<file path="src/rtl/uart_tx_if.sv">
// uart_tx_if: word handshake between a producer and the UART transmitter.
// The producer offers a word with valid_i/data_i; the transmitter answers
// with ready_o while its holding register is empty.
interface uart_tx_if #(
    parameter int DataWidth = 8
);
    logic                 valid_i;
    logic [DataWidth-1:0] data_i;
    logic                 ready_o;

    // Producer side: drives the word, watches ready.
    modport master (
        output valid_i,
        output data_i,
        input  ready_o
    );

    // Transmitter side: samples the word, drives ready.
    modport slave (
        input  valid_i,
        input  data_i,
        output ready_o
    );
endinterface

</file>
<file path="src/rtl/uart_tx.sv">
// uart_tx: tick-paced UART transmitter with a one-word holding register.
// Frame on txd_o: start bit (0), DataWidth data bits LSB first, optional
// parity bit, then StopBits stop bits (1). A word that is pending when the
// last stop bit ends starts the next frame immediately, with no idle bit.
module uart_tx #(
    parameter int DataWidth = 8,
    parameter int ParityEn  = 0,
    parameter int ParityOdd = 0,
    parameter int StopBits  = 1
) (
    input  logic     clk_i,
    input  logic     rst_ni,
    input  logic     tick_i,
    uart_tx_if.slave bus,
    output logic     txd_o,
    output logic     busy_o,
    output logic     done_o
);
    localparam int CntWidth = (DataWidth > 1) ? $clog2(DataWidth) : 1;
    localparam logic [CntWidth-1:0] LastBit = CntWidth'(DataWidth - 1);
    // Stop counter is one bit wide: it only ever has to reach StopBits-1 (0 or 1).
    localparam logic LastStop = (StopBits > 1);
    localparam logic OddSel   = (ParityOdd != 0);

    typedef enum logic [2:0] {
        Idle,
        StartBit,
        DataBits,
        ParityBit,
        StopBit
    } state_e;

    state_e                state;
    logic [DataWidth-1:0]  hold;
    logic [DataWidth-1:0]  shift;
    logic                  full;
    logic                  parity;
    logic                  stop_cnt;
    logic [CntWidth-1:0]   bit_cnt;
    logic                  accept;
    logic                  hold_parity;

    // ready is the registered inverse of the full flag, so valid never
    // reaches ready combinationally.
    assign accept      = bus.valid_i && !full;
    assign hold_parity = (^hold) ^ OddSel;
    assign bus.ready_o = !full;
    assign busy_o      = (state != Idle) || full;

    // Holding register, shifter and frame state machine with registered line outputs.
    always_ff @(posedge clk_i or negedge rst_ni) begin
        if (!rst_ni) begin
            // NOTE: the datapath registers are reset too, so shift, parity and the
            // counters start from zero and no stale word can leak into a frame.
            state    <= Idle;
            hold     <= '0;
            full     <= 1'b0;
            shift    <= '0;
            parity   <= 1'b0;
            bit_cnt  <= '0;
            stop_cnt <= 1'b0;
            txd_o    <= 1'b1;
            done_o   <= 1'b0;
        end else begin
            done_o <= 1'b0;

            // NOTE: accept needs full=0 and every load needs full=1, so the two
            // non-blocking writes to full below can never collide on one edge.
            if (accept) begin
                hold <= bus.data_i;
                full <= 1'b1;
            end

            if (tick_i) begin
                case (state)
                    Idle: begin
                        if (full) begin
                            shift  <= hold;
                            parity <= hold_parity;
                            full   <= 1'b0;
                            txd_o  <= 1'b0;
                            state  <= StartBit;
                        end else begin
                            txd_o <= 1'b1;
                        end
                    end
                    StartBit: begin
                        txd_o   <= shift[0];
                        shift   <= shift >> 1;
                        bit_cnt <= '0;
                        state   <= DataBits;
                    end
                    DataBits: begin
                        if (bit_cnt < LastBit) begin
                            txd_o   <= shift[0];
                            shift   <= shift >> 1;
                            bit_cnt <= bit_cnt + CntWidth'(1);
                        end else if (ParityEn != 0) begin
                            txd_o <= parity;
                            state <= ParityBit;
                        end else begin
                            txd_o    <= 1'b1;
                            stop_cnt <= 1'b0;
                            state    <= StopBit;
                        end
                    end
                    ParityBit: begin
                        txd_o    <= 1'b1;
                        stop_cnt <= 1'b0;
                        state    <= StopBit;
                    end
                    StopBit: begin
                        if (stop_cnt < LastStop) begin
                            stop_cnt <= 1'b1;
                            txd_o    <= 1'b1;
                        end else begin
                            done_o <= 1'b1;
                            if (full) begin
                                // Back-to-back: the pending word's start bit follows at once.
                                shift  <= hold;
                                parity <= hold_parity;
                                full   <= 1'b0;
                                txd_o  <= 1'b0;
                                state  <= StartBit;
                            end else begin
                                txd_o <= 1'b1;
                                state <= Idle;
                            end
                        end
                    end
                    default: begin
                        txd_o <= 1'b1;
                        state <= Idle;
                    end
                endcase
            end
        end
    end
endmodule
</file>
<file path="src/flat_wrapper.sv">
// flat-port wrapper written by rule: the top's interface ports become plain ports
module uart_tx_flat 
#(
    parameter int DataWidth = 8,
    parameter int ParityEn  = 0,
    parameter int ParityOdd = 0,
    parameter int StopBits  = 1
)
  (clk_i, rst_ni, tick_i, txd_o, busy_o, done_o, bus_valid_i, bus_data_i, bus_ready_o);
  uart_tx_if #(.DataWidth(DataWidth)) bus_i ();
  input  logic clk_i;
  input  logic rst_ni;
  input  logic tick_i;
  output logic txd_o;
  output logic busy_o;
  output logic done_o;
  input wire logic [$bits(bus_i.valid_i)-1:0] bus_valid_i;
  input wire logic [$bits(bus_i.data_i)-1:0] bus_data_i;
  output wire logic [$bits(bus_i.ready_o)-1:0] bus_ready_o;
  assign bus_i.valid_i = bus_valid_i;
  assign bus_i.data_i = bus_data_i;
  assign bus_ready_o = bus_i.ready_o;
  uart_tx #(.DataWidth(DataWidth), .ParityEn(ParityEn), .ParityOdd(ParityOdd), .StopBits(StopBits)) u_core (.clk_i(clk_i), .rst_ni(rst_ni), .tick_i(tick_i), .bus(bus_i), .txd_o(txd_o), .busy_o(busy_o), .done_o(done_o));
endmodule
</file>
<file path="config.mk">
export PLATFORM = asap7
export DESIGN_NAME = uart_tx_flat
export DESIGN_NICKNAME = d
export VERILOG_FILES = /design/src/rtl/uart_tx_if.sv /design/src/rtl/uart_tx.sv /design/src/flat_wrapper.sv
export SDC_FILE = /design/constraint.sdc
export NUM_CORES = 1
export LEC_CHECK = 0
export BUFFER_PORTS_ARGS = -buffer_cell BUFx4_ASAP7_75t_R
export CORE_UTILIZATION = 31
export CORNER = TC
export CTS_CLUSTER_DIAMETER = 40
export DETAILED_ROUTE_END_ITERATION = 8
export PLACE_DENSITY = 0.55
export SYNTH_ARGS = -nofsm -noshare
export SYNTH_HDL_FRONTEND = slang
export SYNTH_SLANG_ARGS = --single-unit
export TNS_END_PERCENT = 10
</file>
<file path="constraint.sdc">
# times in ps, capacitances in fF
create_clock -name clk_i -period 260 [get_ports clk_i]
set_input_delay 13 -clock clk_i [delete_from_list [all_inputs] [get_ports clk_i]]
set_output_delay 13 -clock clk_i [all_outputs]
set_load 5 [all_outputs]
</file>
# --- Yosys cells after proc, flatten, opt, wreduce, memory -nomap -nowiden ---
# Index checks and enable logic that the tools add are counted.
totals:
  output_inout_bits: 4
  reg_bits: 25
classes:
  eq_ne: 8
  addsub: 1
  magnitude_cmp: 1
  reduce_logical: 11
  muxes: 18
op_table:
  columns: ["operator", "count"]
  rows:
  - ["one-hot mux 8 bit (3 select lines)", 1]
  - ["2-to-1 mux 8 bit", 2]
  - ["one-hot mux 3 bit (5 select lines)", 1]
  - ["2-to-1 mux 1 bit", 9]
  - ["2-to-1 mux 3 bit", 3]
  - ["equality test 3 x 2 -> 1 bit, second input constant", 2]
  - ["!= test 2 x 1 -> 1 bit, second input constant", 3]
  - ["one-hot mux 3 bit (2 select lines)", 1]
  - ["AND reduction 3 bit", 2]
  - ["nonzero test 3 bit", 2]
  - ["AND reduction 4 bit", 1]
  - ["adder 3 x 1 -> 3 bit, second input constant", 1]
  - ["equality test 3 x 1 -> 1 bit, second input constant", 1]
  - ["equality test 3 bit, second input constant", 1]
  - ["zero test 3 bit", 1]
  - ["< comparator 3 bit, second input constant", 1]
  - ["one-hot mux 1 bit (3 select lines)", 1]
  - ["!= test 2 bit, second input constant", 1]
  - ["nonzero test 2 bit", 1]
  - ["OR reduction 2 bit", 1]
  - ["logical AND 1 bit", 1]
  - ["zero test 1 bit", 1]
  - ["logical OR 1 bit", 1]

# --- Depth between registers and ports, before layout ---
# Gate-level depths: netlist of run 1.
logic_depth:
  word_depth: 6
  mapped_depth: 6
  depth_no_buf: 4

# --- Worst setup path before layout of run 1 ---
# Ideal clock, no wire load.
synth_timing:
  kind: "flip-flop to flip-flop"
  start: "register u_core.bit_cnt[0]"
  end: "register u_core.shift[7]"
  path_stages_with_launch: 5
  required_ps: 241.1
  synth_period_minus_slack_ps: 239.1
  slack_ps: 20.9
  t_arrival_ps: 220.3
  path_cell_list: "DFFASRHQNx1 > OR3x1 > OA31x2 > NAND2x2 > AO21x2"
synth_via:
  elab_chain_len: 3
synth_lines:
  columns: ["element", "line_no", "rtl"]
  rows:
  - ["start, declared", "uart_tx.sv:39", "logic [CntWidth-1:0] bit_cnt;"]
  - ["start signal, assigned", "uart_tx.sv:97", "bit_cnt <= bit_cnt + CntWidth'(1);"]
  - ["< comparator 3 bit", "uart_tx.sv:94", "if (bit_cnt < LastBit) begin"]
  - ["!= test 2 x 1 -> 1 bit (no line)", null, null]
  - ["AND reduction 4 bit (no line)", null, null]
  - ["end signal, assigned", "uart_tx.sv:89", "shift <= shift >> 1;"]
  - ["end signal, assigned", "uart_tx.sv:96", "shift <= shift >> 1;"]
  - ["end signal, assigned", "uart_tx.sv:120", "shift <= hold;"]
  - ["end, declared", "uart_tx.sv:35", "logic [DataWidth-1:0] shift;"]
# No other way between the ends.
# A chain may end at the register's enable or synchronous reset.

# --- Final worst setup path of run 1 ---
layout_timing:
  start: "register u_core.state[0]"
  end: "register u_core.shift[7]"
layout_via:
  elab_chain_len: 4
layout_lines:
  columns: ["element", "line_no", "rtl"]
  rows:
  - ["start, declared", "uart_tx.sv:33", "state_e state;"]
  - ["start signal, assigned", "uart_tx.sv:55", "state <= Idle;"]
  - ["start signal, assigned", "uart_tx.sv:82", "state <= StartBit;"]
  - ["start signal, assigned", "uart_tx.sv:91", "state <= DataBits;"]
  - ["equality test 3 bit / zero test 3 bit (equally long branches)", "uart_tx.sv:75", "case (state)"]
  - ["OR reduction 2 bit (no line)", null, null]
  - ["!= test 2 x 1 -> 1 bit (no line) / nonzero test 3 bit (equally long branches)", null, null]
  - ["AND reduction 4 bit (no line)", null, null]
  - ["end signal, assigned", "uart_tx.sv:78", "shift <= hold;"]
  - ["end signal, assigned", "uart_tx.sv:89", null]
  - ["end signal, assigned", "uart_tx.sv:96", null]
# Several ways; a longest one is shown, not always the timed one.

==> run metrics, run 1 <==
startpoint types=flip-flop; clk_skew=6.564 ps; vias per inst=5.474; CTS tree=built; Distinct cells, synth=25; clock slew at reported path FFs=42 ps; worst endpoint data arrival time=286 ps; Syn. warnings=1; min cycle time layout=249.6 ps; most frequent cells in the layout=DFFASRHQNx1 (25), TIEHIx1 (25), BUFx2 (24); TritonCTS Sinks=25; total congestion overflow=0; dpl cell area=23.23 um2; CTS buffer count=3; Seq cells post-synth=25; Syn Std Cell Area=18.90 um2; Final #Nets=204; relative slew slack=58.64%; GR Util All Layers=4.630%; sequential share of the synthesized area=50.15%; Post-Synthesis Cells=125; DRC errors left=0; cts repair resizes=0; Crit path required time=296 ps; CP Max Fanout=10; overall die width=9.807 um; static leakage=16.41 nW; pwr/cell area=27180 nW/um2; Area contributors post-synth=DFFASRHQNx1 (50%), AO21x1 (8.3%), AND3x1 (6.5%); Critical Path Sink Type=flip-flop; Hold Crit Class=primary input to flip-flop; Setup-failing EPs final=0; Placement Rows=28; CTS max path bufs=2; post-route insts no fill=247; Crit path max-delay family=flip-flops; first-pass GRT wire length=587 um; Via Count=1352; H-tree Lvls=1; Initial Util=32.14%; drt wl/cell=1.381 um; crit-path max cell delay=83 ps; # diodes=0; top cell type's share of synthesized area=50.15%; placed instance count=222; RSZ-0062 raised after global routing=false; Finished Cell Area=25.18 um2; Max-Cap Viols=0; clk root buf=BUFx2; CP cell instances=XOR2x1, BUFx3, NAND2x2, AND4x1, AO21x2; slowest CP cell=DFFASRHQNx1; # IOs=16; DPL Wire Length=244.2 um; Peak Freq=4.006 GHz; vias in the first global route=1297; synthesized area per cell=0.1512 um2; Max Slew Vio Count=0; status=completed; postcts setup bufs=0; die area=96.18 um2; Hold Vio Cnt, Final=0; input/output buffers=15; Util after Layout=42.83%; Crit Path Category=flip-flop to flip-flop; largest area contributor in the netlist=DFFASRHQNx1; Peak VDD IR=0.004879 V; share of cells above drive strength 1=35.08%; clock latency reported for the late side of the worst-skew pair=52 ps; drt pass-1 iters=2; routability congestion estimate=0.5374; Initial DRC Count=19; Routed WL=341 um; Worst-Margin Slew=132.4 ps; Buffers & Inverters on Critical Path=1; Final ANT Viol Nets=0; largest net degree at the start of global routing=26; die height=9.807 um; Final TNS setup=0 ps; core area=58.79 um2; fin crit share=96.02%; Area Growth Syn to Fin=33.25%
[power by group]
part | switching (mW) | internal [mW] | total, mW | leakage [nW]
sequential | 0.0366 | 0.187 | 0.224 | 4.39
combinational | 0.201 | 0.197 | 0.398 | 11.5
clock | 0.0343 | 0.0281 | 0.0624 | 0.512
[registers in the layout, indices dropped and copies added, names as in the netlist]
register,count
u_core.shift,8
u_core.done_o,1
u_core.hold,8
u_core.txd_o,1
u_core.state,3
u_core.full,1
u_core.bit_cnt,3
[area by class of cell]
cell class | instances | area (um2)
multi-input cells | 82 | 8.267
inverters | 10 | 0.4374
well taps | 56 | 1.633
flip-flops and latches | 25 | 9.477
fillers | 316 | 33.61
repair buffers | 45 | 3.849
tie cells | 25 | 1.094
clock buffers | 4 | 0.4228
[synth_stat cells]
library cell  number
OA31x2             1
BUFx2              4
NOR2x1             1
DFFASRHQNx1       25
AND3x1            14
OAI21x1            8
OA21x2            10
NAND2x1           12
AOI22x1            2
AND2x2             2
OA22x2             1
INVx1             10
AOI21x1            1
AO22x2             1
XOR2x1             1
OR3x1              3
BUFx3              1
BUFx6f             2
TIEHIx1            1
AO21x2             1
NAND2x2            2
OAI22x1            1
OR4x1              1
AND4x1             2
AO21x1            18
[per-stage QoR]
stage          total power, mW  hold WS [ps]  setup WS [ps]
2_1_floorplan           0.5720        -13.67          20.86
3_3_place_gp            0.6192         27.16          18.95
3_5_place_dp            0.6227         27.62          15.06
4_1_cts                 0.6895        0.2627          13.43
5_1_grt                 0.7129         4.106          3.717
6_report                0.6844         4.289          10.36
[timing repair]
item	in CTS	in global routing
hold endpoints to repair	39	1
setup endpoints to repair	0	0
hold buffers	20	1
[path summary, 6_finish.rpt]
kind / startpoint / endpoint / slack, ps / cells after the start
max in group asynchronous: rst_ni / u_core.txd_o / 193 / 3
min in group asynchronous: rst_ni / u_core.state[1] / 9 / 3
max: u_core.state[0] / u_core.shift[7] / 10 / 5
min reg2reg: u_core.txd_o / u_core.txd_o / 56 / 1
max reg2reg: u_core.state[0] / u_core.shift[7] / 10 / 5
min: tick_i / u_core.done_o / 4 / 3
[cells by family (layout without fill, tap and decap cells)]
logic type	after synthesis	after routing	synth area share, %
xor+xnor	1	1	0.9259
flops	25	25	50.15
compound gates	44	44	24.85
other cells	1	25	0.2315
buf+inv	17	59	5.864
simple gates	37	37	17.98
[tightest hold or removal path: cells and delay by family]
| kind | cells | cell delay [ps] |
|---|---|---|
| buf+inv | 2 | 45 |
| simple gates | 1 | 19 |
[per-layer routing]
metal  part of all wire, %  wire, um  track usage, %
M7                       0         0               0
M6                       0         0               0
M5                     1.2         4          0.8297
M4                     6.5        22           1.885
M3                      51       174           9.530
M2                      41       139           10.20
Note: power is estimated with default switching activity, not from simulation.
==> run 2, diff against run 1 <==
CTS_BUF_LIST = BUFx4_ASAP7_75t_R BUFx8_ASAP7_75t_R   (was unset)
clock period = 305 ps   (was 260 ps; I/O delays follow)
==> run 2 against run 1 <==
Via count decreased by 5.0%; global-route usage decreased by 0.11 points; critical path depth decreased by 1; fmax decreased by 10%; non-clock buffer count decreased by 14; final cell count decreased by 5.7%; largest power group unchanged; largest cell class unchanged; first-iteration DRC count increased by 32%; clock-buffer cell count decreased by 1.
==> run metrics, run 2 (synthesized netlist as in run 1, its figures left out) <==
dpl cell area=22.70 um2 (was 23.23 um2); Routed WL=339 um (was 341 um); Crit Path Category=flip-flop to flip-flop (unchanged); Area Growth Syn to Fin=27.08% (was 33.25%); drt wl/cell=1.455 um (was 1.381 um); Hold Vio Cnt, Final=0 (unchanged); DP Worst Slack=29.06 ps (was 15.06 ps); Crit. path cell count=4 (was 5); min cycle time layout=278.0 ps (was 249.6 ps); Final ANT Viol Nets=0 (unchanged); worst endpoint data arrival time=318 ps (was 286 ps); clk root buf=BUFx4 (was BUFx2); crit-path max cell delay=84 ps (was 83 ps); worst hold stages=3 (unchanged); Max-Cap Viols=0 (unchanged); DRC errors left=0 (unchanged); Via Count=1285 (was 1352); GR Util All Layers=4.524% (was 4.630%); Crit path max-delay family=compound AO/OA/AOI/OAI gates (was flip-flops); overall die width=9.807 um (unchanged); CP Max Fanout=11 (was 10); clock slew at reported path FFs=27 ps (was 42 ps); Initial Util=32.14% (unchanged); Placement Rows=28 (unchanged); Hold Crit Class=primary input to flip-flop (unchanged); largest net degree at the start of global routing=26 (unchanged); pwr/cell area=23350 nW/um2 (was 27180 nW/um2); H-tree Lvls=1 (unchanged); die area=96.18 um2 (unchanged); Max Slew Vio Count=0 (unchanged); slowest CP cell=DFFASRHQNx1 (unchanged); Setup-failing EPs final=0 (unchanged); Finished Cell Area=24.01 um2 (was 25.18 um2); vias in the first global route=1223 (was 1297); first-pass GRT wire length=573 um (was 587 um); startpoint types=flip-flop (unchanged); # IOs=16 (unchanged); CTS max path bufs=2 (unchanged); drt pass-1 iters=4 (was 2); relative slew slack=57.85% (was 58.64%); CTS buffer count=3 (unchanged); clk_skew=2.833 ps (was 6.564 ps); # diodes=0 (unchanged); core area=58.79 um2 (unchanged); Worst-Margin Slew=134.9 ps (was 132.4 ps); Buffers & Inverters on Critical Path=0 (was 1); Critical Path Sink Type=flip-flop (unchanged); CP cell instances=XOR2x1, AO22x2, NAND2x2, AO21x2 (was XOR2x1, BUFx3, NAND2x2, AND4x1, AO21x2); input/output buffers=15 (unchanged); RSZ-0062 raised after global routing=false (unchanged); clock latency reported for the late side of the worst-skew pair=54 ps (was 52 ps); Final Worst Setup Slack=26.96 ps (was 10.36 ps); Largest regs=u_core.hold x8, u_core.shift x8 (unchanged); static leakage=14.95 nW (was 16.41 nW); total congestion overflow=0 (unchanged); hold_ws=4.323 ps (was 4.289 ps); fin crit share=91.16% (was 96.02%); Final TNS setup=0 ps (unchanged); DPL Wire Length=236.5 um (was 244.2 um); Initial DRC Count=25 (was 19); share of cells above drive strength 1=29.94% (was 35.08%); Util after Layout=40.85% (was 42.83%); most frequent cells in the layout=DFFASRHQNx1 (25), TIEHIx1 (25), AO21x1 (18), BUFx4 (18), AND3x1 (14) (was DFFASRHQNx1 (25), TIEHIx1 (25), BUFx2 (24)); Peak VDD IR=0.003874 V (was 0.004879 V); Final #Nets=190 (was 204); routability congestion estimate=0.5470 (was 0.5374); CTS tree=built (unchanged); status=completed (unchanged); die height=9.807 um (unchanged); Crit path required time=345 ps (was 296 ps); worst reg2reg path depth=4 (was 5); TritonCTS Sinks=25 (unchanged); vias per inst=5.515 (was 5.474); Peak Freq=3.597 GHz (was 4.006 GHz); postcts setup bufs=0 (unchanged)
[run 2: cell count changes in the layout (fill, tap and decap cells not counted), sizes merged]
cell	delta
BUF	-15
INV	+1
[run 2: repair_timing]
action                                  CTS  global route
hold buffers                             13             0
hold endpoints to repair                 38             0
resized for setup                         0             0
endpoints found under the setup margin    0             0
[run 2: worst reg2reg max path, stage by stage, from the launching register on]
cell         delay [ps]
DFFASRHQNx1          84
XOR2x1               52
AO22x2               58
NAND2x2              39
AO21x2               31
[run 2: metrics by stage]
stage	power, mW	instances
after global routing	0.5829	233
final	0.5607	233
after detailed placement	0.5134	216
after floorplan	0.4876	149
after global placement	0.5091	216
after CTS	0.5640	233
[run 2: area by class of cell]
cell class	instances	area (um2)
Fill cell	299	34.77
Sequential cell	25	9.477
Multi-Input combinational cell	82	8.267
Timing Repair Buffer	31	2.741
Tap cell	56	1.633
Tie cell	25	1.094
Inverter	10	0.4374
Clock buffer	3	0.3062
Clock inverter	1	0.05832
[run 2: report_power, final]
part           switching, mW  internal, mW  total (mW)
combinational          0.165         0.153       0.317
sequential            0.0347         0.160       0.195
clock                 0.0295        0.0188      0.0483
total                  0.229         0.332       0.561
[run 2: worst paths after layout]
path / start / end / slack (ps)
setup reg to reg: u_core.state[1] / u_core.shift[7] / 27
hold reg to reg: u_core.txd_o / u_core.txd_o / 58
setup / recovery: u_core.state[1] / u_core.shift[7] / 27
min in group asynchronous: rst_ni / u_core.state[2] / 12
hold / removal: bus_data_i[0] / u_core.hold[0] / 4
max in group asynchronous: rst_ni / u_core.txd_o / 238
[run 2: metal layers]
layer / wire, um / track usage (%) / vias up
M1: - / - / 506
M2: 144 / 10.51 / 735
M3: 172 / 8.822 / 38
M4: 16 / 1.801 / 6
M5: 5 / 0.8734 / 0
M6: 0 / 0 / 0
M7: 0 / 0 / -
==> run 3, diff against run 2 <==
clock period = 325 ps   (was 305 ps; I/O delays follow)
==> run 3 against run 2 <==
Register-to-register slack improved by 20 ps; sequential power decreased by 5%; fmax is essentially flat; global-route usage about the same; design area fell by 0.36%; critical path depth unchanged; critical path type unchanged; utilization decreased by 0.15 points; die area unchanged; largest power group unchanged; clock power down 5.6%; non-clock buffer count decreased by 1; final cell count shrank 0.43%.
==> run metrics, run 3 (synthesized netlist as in run 1, its figures left out) <==
Final TNS setup=0 ps (unchanged); Max-Cap Viols=0 (unchanged); placed instance count=215 (was 216); drt pass-1 iters=4 (unchanged); Sequential Area=9.477 um2 (unchanged); M4 WL post-DR=16 um (unchanged); # IOs=16 (unchanged); Via Count=1305 (was 1285); Worst-Margin Slew=136.5 ps (was 134.9 ps); flop-to-flop setup slack=47 ps (was 27 ps); Final #Nets=189 (was 190); wire length on M3=169 um (was 172 um); Largest regs=u_core.hold x8, u_core.shift x8 (unchanged); Crit Path Category=flip-flop to flip-flop (unchanged); CTS tree=built (unchanged); first-pass GRT wire length=572 um (was 573 um); Area Growth Syn to Fin=26.62% (was 27.08%); die area=96.18 um2 (unchanged); Critical Path Sink Type=flip-flop (unchanged); Multi-input gate area=8.267 um2 (unchanged); min cycle time layout=277.9 ps (was 278.0 ps); Placement Rows=28 (unchanged); Peak VDD IR=0.004618 V (was 0.003874 V); CTS buffer count=3 (unchanged); die height=9.807 um (unchanged); DRC errors left=0 (unchanged); Max Slew Vio Count=0 (unchanged); largest net degree at the start of global routing=26 (unchanged); drt wl/cell=1.453 um (was 1.455 um); postcts setup bufs=0 (unchanged); Hold Crit Class=primary input to flip-flop (unchanged); fin crit share=85.50% (was 91.16%); reg2reg end=u_core.shift[7] (unchanged); hold_ws=4.260 ps (was 4.323 ps); relative slew slack=57.33% (was 57.85%); TritonCTS Sinks=25 (unchanged); Routed WL=337 um (was 339 um); clk root buf=BUFx4 (unchanged); core area=58.79 um2 (unchanged); dpl cell area=22.61 um2 (was 22.70 um2); vias per inst=5.625 (was 5.515); clock slew at reported path FFs=28 ps (was 27 ps); input/output buffers=15 (unchanged); # diodes=0 (unchanged); DP Worst Slack=49.48 ps (was 29.06 ps); share of cells above drive strength 1=29.55% (was 29.94%); Initial Util=32.14% (unchanged); worst reg2reg path depth=4 (unchanged); overall die width=9.807 um (unchanged); total congestion overflow=0 (unchanged); worst endpoint data arrival time=318 ps (about the same); DPL Wire Length=231.8 um (was 236.5 um); Peak Freq=3.599 GHz (was 3.597 GHz); clock latency reported for the late side of the worst-skew pair=54 ps (about the same); clk_skew=2.989 ps (was 2.833 ps); pwr/cell area=21840 nW/um2 (was 23350 nW/um2); RR Startpoint=u_core.state[1] (unchanged); static leakage=14.83 nW (was 14.95 nW); Final Worst Setup Slack=47.13 ps (was 26.96 ps); Final ANT Viol Nets=0 (unchanged); startpoint types=flip-flop (unchanged); DRT M2 WL=143 um (was 144 um); Initial DRC Count=24 (was 25); CTS max path bufs=2 (unchanged); Finished Cell Area=23.93 um2 (was 24.01 um2); vias in the first global route=1206 (was 1223); status=completed (unchanged); Worst setup endpoint=u_core.shift[7] (unchanged); Setup-failing EPs final=0 (unchanged); post-route insts no fill=232 (was 233); routability congestion estimate=0.5450 (was 0.5470); most frequent cells in the layout=DFFASRHQNx1 (25), TIEHIx1 (25), AO21x1 (18), BUFx4 (18), AND3x1 (14) (unchanged); GR Util All Layers=4.524% (about the same); H-tree Lvls=1 (unchanged); Crit path required time=365 ps (was 345 ps); RSZ-0062 raised after global routing=false (unchanged); CP Max Fanout=11 (unchanged); Critical Path Source=u_core.state[1] (unchanged); fillers=291 (was 299); Hold Vio Cnt, Final=0 (unchanged)
-- run 3: cell types whose count changed in the layout (fill, tap and decap cells not counted) --
cell,before,now
BUFx3,3,2
-- run 3: area by class of cell --
class,count,area share [%]
flip-flops and latches,25,39.61
clock buffers,3,1.280
tie cells,25,4.570
repair buffers,30,11.09
multi-input cells,82,34.55
well taps,56,6.825
clock inverters,1,0.2438
inverters,10,1.828
-- run 3: metal layers --
| layer | global-route usage, % | part of all wire (%) | vias to the layer above |
|---|---|---|---|
| M2 | 10.31 | 42 | 750 |
| M5 | 0.8297 | 1.8 | 0 |
| M3 | 9.015 | 50 | 44 |
| M4 | 1.801 | 4.7 | 6 |
| M6 | 0 | 0 | 0 |
| M1 | - | - | 505 |
| M7 | 0 | 0 | - |
-- run 3: worst max-delay path: stages, from the launching register on --
cell         delay, ps
DFFASRHQNx1         84
XOR2x1              52
AO22x2              57
NAND2x2             38
AO21x2              30
-- run 3: power breakdown --
group | leakage (nW) | total, mW | switching (mW) | internal [mW]
clock network | 0.409 | 0.0456 | 0.0279 | 0.0177
logic | 10.0 | 0.292 | 0.151 | 0.141
registers | 4.39 | 0.185 | 0.0350 | 0.150
-- run 3: per-stage QoR --
step	utilization, %	power (mW)
4_1_cts	40.70	0.5263
6_report	40.70	0.5225
2_1_floorplan	-	0.4576
3_3_place_gp	38.47	0.4750
3_5_place_dp	38.47	0.4785
5_1_grt	40.70	0.5448
-- run 3: repair_timing --
action                                  in CTS  in global routing
hold buffers                                13                  0
resized for setup                            0                  0
hold endpoints to repair                    38                  0
endpoints found under the setup margin       0                  0
-- run 3: how the worst min path moves through the flow --
stage / startpoint / endpoint / depth (start not counted)
after floorplan: rst_ni / u_core.txd_o / 0
after global routing: bus_data_i[6] / u_core.hold[6] / 3
after CTS: bus_data_i[2] / u_core.hold[2] / 3
after global placement: rst_ni / u_core.state[2] / 1
after detailed placement: rst_ni / u_core.state[0] / 1
final: bus_data_i[5] / u_core.hold[5] / 3
